**config.mk**
```make
export PLATFORM = asap7
export DESIGN_NAME = perceptron_trainer
export DESIGN_NICKNAME = d
export VERILOG_FILES = /design/src/rtl/perceptron_trainer.sv
export SDC_FILE = /design/constraint.sdc
export NUM_CORES = 1
export LEC_CHECK = 0
export BUFFER_PORTS_ARGS = -buffer_cell BUFx2_ASAP7_75t_R
export CORE_UTILIZATION = 50
export CORNER = TC
export DETAILED_ROUTE_END_ITERATION = 6
export PLACE_DENSITY_LB_ADDON = 0.12
export SLEW_MARGIN = 40
export SYNTH_ARGS = -nofsm -noshare
export SYNTH_HDL_FRONTEND = slang
export SYNTH_SLANG_ARGS = --single-unit
```
**constraint.sdc**
```tcl
# times in ps, capacitances in fF
create_clock -name Clk -period 924 [get_ports Clk]
set_clock_uncertainty 15 [all_clocks]
set_input_delay 184.8 -clock Clk [delete_from_list [all_inputs] [get_ports Clk]]
set_output_delay 184.8 -clock Clk [all_outputs]
set_load 0.5 [all_outputs]
```
**src/rtl/perceptron_trainer.sv**
```systemverilog
// Perceptron-rule trainer for a 2-input neuron: runs epochs over a latched 4-entry
// truth table, updating saturating signed weights/bias until an error-free epoch or the epoch limit.
module perceptron_trainer #(
  parameter int W          = 8,
  parameter int LR         = 1,
  parameter int MAX_EPOCHS = 64,
  parameter int INIT_W0    = 0,
  parameter int INIT_W1    = 0,
  parameter int INIT_BIAS  = 0
) (
  input  logic         Clk,
  input  logic         Reset,
  input  logic         start,
  input  logic [3:0]   target,
  output logic [W-1:0] w0,
  output logic [W-1:0] w1,
  output logic [W-1:0] bias,
  output logic         busy,
  output logic         done,
  output logic         converged,
  output logic [7:0]   epoch_count
);

  typedef enum logic [1:0] {IDLE, SAMPLE, CHECK, DONE} state_t;

  localparam logic signed [W+1:0] MAXV = {3'b000, {(W-1){1'b1}}};
  localparam logic signed [W+1:0] MINV = {3'b111, {(W-1){1'b0}}};
  localparam logic signed [W+1:0] STEP = LR[W+1:0];
  localparam logic [W-1:0]        IW0  = INIT_W0[W-1:0];
  localparam logic [W-1:0]        IW1  = INIT_W1[W-1:0];
  localparam logic [W-1:0]        IB   = INIT_BIAS[W-1:0];
  localparam logic [7:0]          MAXE = MAX_EPOCHS[7:0];

  state_t       state_q, state_d;
  logic [1:0]   idx_q, idx_d;
  logic [3:0]   tgt_q, tgt_d;
  logic [W-1:0] w0_q, w0_d, w1_q, w1_d, bias_q, bias_d;
  logic [2:0]   err_cnt_q, err_cnt_d;
  logic [7:0]   epoch_q, epoch_d;
  logic         busy_q, busy_d, done_q, done_d, conv_q, conv_d;

  logic                x0, x1, y, t;
  logic signed [W+1:0] sum, delta;

  // Sign-extend, add, and clamp to the W-bit signed range instead of wrapping.
  function automatic logic [W-1:0] sat_add(input logic [W-1:0] a,
                                           input logic signed [W+1:0] d);
    logic signed [W+1:0] s;
    s = signed'({{2{a[W-1]}}, a}) + d;
    if (s > MAXV) return MAXV[W-1:0];
    if (s < MINV) return MINV[W-1:0];
    return s[W-1:0];
  endfunction

  always_comb begin
    state_d   = state_q;
    idx_d     = idx_q;
    tgt_d     = tgt_q;
    w0_d      = w0_q;
    w1_d      = w1_q;
    bias_d    = bias_q;
    err_cnt_d = err_cnt_q;
    epoch_d   = epoch_q;
    busy_d    = busy_q;
    done_d    = done_q;
    conv_d    = conv_q;

    x0  = idx_q[1];
    x1  = idx_q[0];
    sum = (x0 ? signed'({{2{w0_q[W-1]}}, w0_q}) : '0)
        + (x1 ? signed'({{2{w1_q[W-1]}}, w1_q}) : '0)
        + signed'({{2{bias_q[W-1]}}, bias_q});
    y     = !sum[W+1] && (sum != '0);
    t     = tgt_q[idx_q];
    delta = t ? STEP : -STEP;

    case (state_q)
      IDLE, DONE: begin
        if (start) begin
          state_d   = SAMPLE;
          tgt_d     = target;
          w0_d      = IW0;
          w1_d      = IW1;
          bias_d    = IB;
          epoch_d   = '0;
          err_cnt_d = '0;
          idx_d     = '0;
          busy_d    = 1'b1;
          done_d    = 1'b0;
          conv_d    = 1'b0;
        end
      end
      SAMPLE: begin
        if (t != y) begin
          if (x0) w0_d = sat_add(w0_q, delta);
          if (x1) w1_d = sat_add(w1_q, delta);
          bias_d    = sat_add(bias_q, delta);
          err_cnt_d = err_cnt_q + 3'd1;
        end
        idx_d = idx_q + 2'd1;
        if (idx_q == 2'd3) state_d = CHECK;
      end
      CHECK: begin
        epoch_d = epoch_q + 8'd1;
        if (err_cnt_q == '0 || epoch_d == MAXE) begin
          state_d = DONE;
          busy_d  = 1'b0;
          done_d  = 1'b1;
          conv_d  = (err_cnt_q == '0);
        end else begin
          state_d   = SAMPLE;
          err_cnt_d = '0;
          idx_d     = '0;
        end
      end
      default: state_d = IDLE;
    endcase
  end

  always_ff @(posedge Clk) begin
    if (Reset) begin
      state_q   <= IDLE;
      idx_q     <= '0;
      tgt_q     <= '0;
      w0_q      <= IW0;
      w1_q      <= IW1;
      bias_q    <= IB;
      err_cnt_q <= '0;
      epoch_q   <= '0;
      busy_q    <= 1'b0;
      done_q    <= 1'b0;
      conv_q    <= 1'b0;
    end else begin
      state_q   <= state_d;
      idx_q     <= idx_d;
      tgt_q     <= tgt_d;
      w0_q      <= w0_d;
      w1_q      <= w1_d;
      bias_q    <= bias_d;
      err_cnt_q <= err_cnt_d;
      epoch_q   <= epoch_d;
      busy_q    <= busy_d;
      done_q    <= done_d;
      conv_q    <= conv_d;
    end
  end

  assign w0          = w0_q;
  assign w1          = w1_q;
  assign bias        = bias_q;
  assign busy        = busy_q;
  assign done        = done_q;
  assign converged   = conv_q;
  assign epoch_count = epoch_q;

endmodule

```
==> results of run 1 <==
[flip-flops by register name, indices dropped and copies added (netlist names)]
signal       cells
state_q          2
idx_q            2
epoch_count      8
busy             1
converged        1
w1               8
tgt_q            4
w0               8
done             1
err_cnt_q        3
bias             8
[per-layer routing]
metal / vias up / global-route usage (%)
M1: 1549 / -
M2: 2208 / 22.7
M4: 35 / 2.12
M5: 0 / 2.25
M6: 0 / 0
M3: 232 / 16.7
M7: - / 0
[cell type report]
type                            count  area (um^2)  area share (%)
Clock buffer                        8         1.12            1.87
Sequential cell                    46         13.4            22.4
Inverter                           68         2.99            4.99
Multi-Input combinational cell    315         36.9            61.6
Timing Repair Buffer               43         3.25            5.42
Tap cell                           76         2.22            3.70
[worst max-delay path, delay by kind of cell (launching register included)]
kind            cells  cell delay, ps
simple gates        2              81
flops               1             104
fa+ha+maj           5             217
buf+inv             4             158
compound gates      5             190
[worst paths after layout]
kind,end,slack (ps),cells after the start
setup / recovery,w1[3],142,16
hold / removal,w1[2],50,1
setup reg to reg,w1[3],142,16
hold reg to reg,w1[2],50,1
[per-stage QoR]
stage               instance area, um^2  hold WS (ps)  cells  util [%]
detailed placement                 58.6          51.6    546      54.8
finish                             59.9          49.8    556      56.1
global placement                   58.6          51.7    546      54.8
floorplan                          55.0          46.7    450         -
global route                       59.9          52.7    556      56.1
CTS                                59.7          50.7    554      55.8
[cell usage after synthesis, types with 2 or more instances]
cell type	number
AND2x2	15
AND3x1	13
AND4x1	8
AO211x2	3
AO21x1	26
AO221x1	4
AO22x1	3
AO32x1	2
AOI211x1	8
AOI21x1	11
AOI221x1	8
AOI22x1	2
BUFx2	18
BUFx6f	2
DFFHQNx1	46
FAx1	22
INVx1	67
MAJx2	2
NAND2x1	28
NOR2x1	15
OA211x2	24
OA21x2	26
OAI21x1	11
OR2x2	26
OR3x1	22
OR4x1	5
OR5x1	5
XNOR2x1	4
XNOR2x2	15
XOR2x2	3
[report_power, final]
part	leakage (uW)	switching [uW]	internal, uW
combinational	0.0387	77.6	77.2
clock	0.00150	20.8	22.7
sequential	0.0103	15.2	72.3
[logic make-up after synthesis]
group / after synthesis / synth area share [%]
AO/OA/AOI/OAI: 130 / 29.0
XOR/XNOR: 22 / 6.52
adder cells (fa/ha/maj): 24 / 8.64
buffers and inverters: 89 / 8.50
flip-flops: 46 / 24.4
AND/OR/NAND/NOR: 139 / 22.9
==> metrics.md, run 1 <==
| Metric | Value |
|---|---|
| M2 Wirelength | `468 um` |
| Min-Delay Startpoint | `w1[2]` |
| RSZ-0062 raised after global routing | `false` |
| Min Tclk post-route | `782 ps` |
| Outcome | `completed` |
| CTS Sinks | `46` |
| Most frequent cells in the layout | `67 x INVx1, 46 x DFFHQNx1, 46 x BUFx2` |
| Worst-skew pair later-pin latency | `60 ps` |
| GP Congestion | `0.598` |
| CP required | `963 ps` |
| Postcts setup bufs | `0` |
| Input/output buffers | `41` |
| Vias | `4024` |
| Rel. slew slack | `48.2%` |
| Setup slack at placement | `163 ps` |
| Sequential-to-total area share from yosys stat | `24.4%` |
| Cell taking the most area after synthesis | `DFFHQNx1` |
| Share of the synthesized area in the top cell type | `24.4%` |
| P_leak | `0.0505 uW` |
| CTS max path bufs | `2` |
| 1st-pass router iterations | `4` |
| M3 WL post-DR | `509 um` |
| Crit Path Class | `reg -> reg` |
| Iteration-0 DRC Markers | `99` |
| CTS buffer count | `5` |
| DR DRC count | `0` |
| Mapped Cells | `450` |
| PnR worst setup slack | `142 ps` |
| Share of post-route cells with drive strength above 1 | `35.2%` |
| Tot GR Track Use | `8.94%` |
| Number of diodes | `0` |
| Worst setup path startpoint | `idx_q[0]` |
| CORE AREA | `107 um^2` |
| Overall power | `286 uW` |
| Most common cell after layout, fill and taps aside | `INVx1` |
| Final Hold Fails | `0` |
| Yosys reg bits | `46` |
| Post-CTS sizing | `0` |
| WL final | `1100 um` |
| WL M4 | `93 um` |
| H-tree Lvls | `2` |
| Nets | `508` |
| Wire per inst | `1.98 um` |
| Start of the worst register-to-register path | `idx_q[0]` |
| Area contributors post-synth | `DFFHQNx1 24%, FAx1 8.2%, INVx1 5.3%` |
| CTS tree | `built` |
| Hold Crit Class | `reg -> reg` |
| Die height | `12.5 um` |
| Clock Tree Root | `BUFx2` |
| Most used cell along the critical path | `FAx1` |
| Primary FF master, synth | `DFFHQNx1` |
| Final setup violation count | `0` |
| Fin Setup TNS | `0 ps` |
| GR Overflow Total | `0` |
| Worst-Margin Slew | `166 ps` |
| Slew Limit Fails | `0` |
| Via density | `7.24` |
| CP Capture Type | `flip-flop` |
| Syn. warnings | `1` |
| Async SR Flop Fraction | `0%` |
| CTS clock-pin slew for the worst setup and hold paths | `48 ps` |
| FMAX | `1280 MHz` |
| DR top layer | `M5` |
| Largest net degree at the start of global routing | `30` |
| Hold buffer count at cts | `0` |
| Synth unique cells | `36` |
| Synthesized net count | `479` |
| Die area | `156 um^2` |
| Initial Utilization | `51.5%` |
| Final Cycle Share | `84.6%` |
| Max Cap Viol | `0` |
| Vias in the first global route | `3718` |
| # fillers | `616` |
| HPWL Detailed | `829 um` |
| Syn Area/Cell | `0.122 um^2` |
| Post-Syn Area | `55.0 um^2` |
| Die Wd | `12.5 um` |
| Arr. time, crit path | `821 ps` |
| Layout area overhead | `8.90%` |
| Delay of the slowest critical-path stage | `104 ps` |
| Row count | `38` |
| First-pass GRT wire length | `1790 um` |
| CP Max Fanout | `21` |
| Worst setup SP type | `flip-flop` |
| CP max-delay cell | `DFFHQNx1` |
| Pwr dens | `4770 mW/mm^2` |
| CP Cell Sequence | `INVx1 > OA211x2 > NOR2x2 > INVx2 > FAx1 > FAx1 > INVx1 > FAx1 > FAx1 > INVx1 > OA21x2 > AOI21x1 > FAx1 > NOR2x1 > AOI211x1 > AOI221x1` |
| Post-DRT Antenna Nets | `0` |
| Worst vdd ir | `0.00138 V` |
| I/O pin cnt | `42` |
Note: power is estimated with default switching activity, not from simulation.
==> run 2, diff against run 1 <==
clock period = 750 ps   (was 924 ps; I/O delays follow)
==> run 2 against run 1 <==
Effect of this change:
- core utilization is 0.12 points higher
- clock power fell by 14%
- via count is 2.0% higher
- global-route usage fell by 0.24 points
- critical path depth down 3
- count of clock-buffer cells in the layout down 1
- sequential share of layout area about the same
- largest power group unchanged
- critical endpoint is now w1[6]
- fmax increased by 10%
==> metrics.md, run 2 (synthesis results as in run 1) <==
| Metric | Value |
|---|---|
| GP Congestion | `0.567` |
| Footprint of the multi-input gates | `36.9 um^2` |
| Die height | `12.5 um` |
| Vias | `4106` |
| Nets | `514` |
| CP max-delay cell | `DFFHQNx1` |
| H-tree Lvls | `2` |
| Hold buffer count at cts | `0` |
| CP Capture Type | `flip-flop` |
| Outcome | `completed` |
| Final Cycle Share | `94.5%` |
| Hold Crit Class | `reg -> reg` |
| Die Wd | `12.5 um` |
| CP required | `776 ps` |
| Worst-skew pair later-pin latency | `59 ps` |
| CTS buffer count | `5` |
| Final setup violation count | `0` |
| Most common cell after layout, fill and taps aside | `INVx1` |
| # fillers | `629` |
| Layout area overhead | `9.14%` |
| Worst-Margin Slew | `162 ps` |
| I/O pin cnt | `42` |
| WL final | `1090 um` |
| CTS Sinks | `46` |
| Rel. slew slack | `49.4%` |
| Iteration-0 DRC Markers | `71` |
| CP Max Fanout | `29` |
| GR Overflow Total | `0` |
| Input/output buffers | `41` |
| Min Tclk post-route | `708 ps` |
| Share of post-route cells with drive strength above 1 | `36.0%` |
| Most frequent cells in the layout | `67 x INVx1, 46 x DFFHQNx1, 46 x BUFx2` |
| Arr. time, crit path | `735 ps` |
| Delay of the slowest critical-path stage | `105 ps` |
| Row count | `38` |
| Fin Setup TNS | `0 ps` |
| CTS tree | `built` |
| DR DRC count | `0` |
| CORE AREA | `107 um^2` |
| Crit Path Class | `reg -> reg` |
| Die area | `156 um^2` |
| CP Cell Sequence | `OR2x2 > FAx1 > INVx1 > FAx1 > XNOR2x1 > XNOR2x2 > OR5x1 > AOI221x1 > AND4x1 > AO211x2 > OA211x2 > AOI211x1 > AOI221x1` |
| Post-CTS sizing | `0` |
| Slew Limit Fails | `0` |
| Largest net degree at the start of global routing | `30` |
| Initial Utilization | `51.5%` |
| First-pass GRT wire length | `1750 um` |
| RSZ-0062 raised after global routing | `false` |
| Family with the most delay on the worst path | `compound AO/OA/AOI/OAI gates` |
| P_leak | `0.0507 uW` |
| Max Cap Viol | `0` |
| Worst setup SP type | `flip-flop` |
| CTS clock-pin slew for the worst setup and hold paths | `43 ps` |
| FMAX | `1410 MHz` |
| Via density | `7.31` |
| 1st-pass router iterations | `4` |
| Tot GR Track Use | `8.71%` |
| Register area | `13.4 um^2` |
| Overall power | `339 uW` |
| Pwr dens | `5640 mW/mm^2` |
| Postcts setup bufs | `0` |
| Vias in the first global route | `3707` |
| Buf+Inv Stages, Crit Path | `1` |
| CTS max path bufs | `2` |
| Final Hold Fails | `0` |
| Wire per inst | `1.95 um` |
| Post-DRT Antenna Nets | `0` |
| Clock Tree Root | `BUFx2` |
| Worst vdd ir | `0.00164 V` |
| Number of diodes | `0` |
| HPWL Detailed | `835 um` |
==> run 2: changes by cell type in the layout (fill, tap and decap cells not counted), sizes merged <==
cell	delta
INV	+1
BUF	+5
==> run 2: worst paths after layout <==
path / slack, ps / end / cells past startpoint / startpoint
worst max-delay path: 42 / w1[6] / 13 / idx_q[0]
worst min-delay path: 52 / w1[2] / 1 / w1[2]
worst max register to register: 42 / w1[6] / 13 / idx_q[0]
worst min register to register: 52 / w1[2] / 1 / w1[2]
==> run 2: routing by layer <==
metal / vias up / wire length, um / global-route usage (%) / share of wire [%]
M1: 1559 / - / - / -
M2: 2311 / 471 / 21.6 / 43
M3: 201 / 520 / 16.6 / 48
M4: 35 / 73 / 2.04 / 6.7
M5: 0 / 28 / 2.27 / 2.6
M6: 0 / 0 / 0 / 0
M7: - / 0 / 0 / 0
==> run 2: layout make-up <==
type | count | share of cell area (%)
inverters | 68 | 4.98
repair buffers | 49 | 6.33
clock buffers | 7 | 0.995
multi-input cells | 315 | 61.5
clock inverters | 1 | 0.170
flip-flops and latches | 46 | 22.3
well taps | 76 | 3.69
==> run 2: through the flow <==
stage,cells,setup slack [ps],utilization [%],instance area (um^2),hold WS (ps)
2_1_floorplan,450,74.1,-,55.0,46.7
5_1_grt,562,18.5,56.2,60.1,54.6
4_1_cts,559,29.5,55.8,59.7,51.8
6_report,562,41.5,56.2,60.1,52.3
3_3_place_gp,551,54.3,55.2,59.0,53.0
3_5_place_dp,551,45.6,55.2,59.0,52.5
==> run 2: power by group <==
group | switching (uW) | total [uW] | internal, uW
sequential | 18.7 | 108 | 89.1
clock | 25.0 | 37.5 | 12.5
combinational | 96.2 | 194 | 97.4
total | 140 | 339 | 199
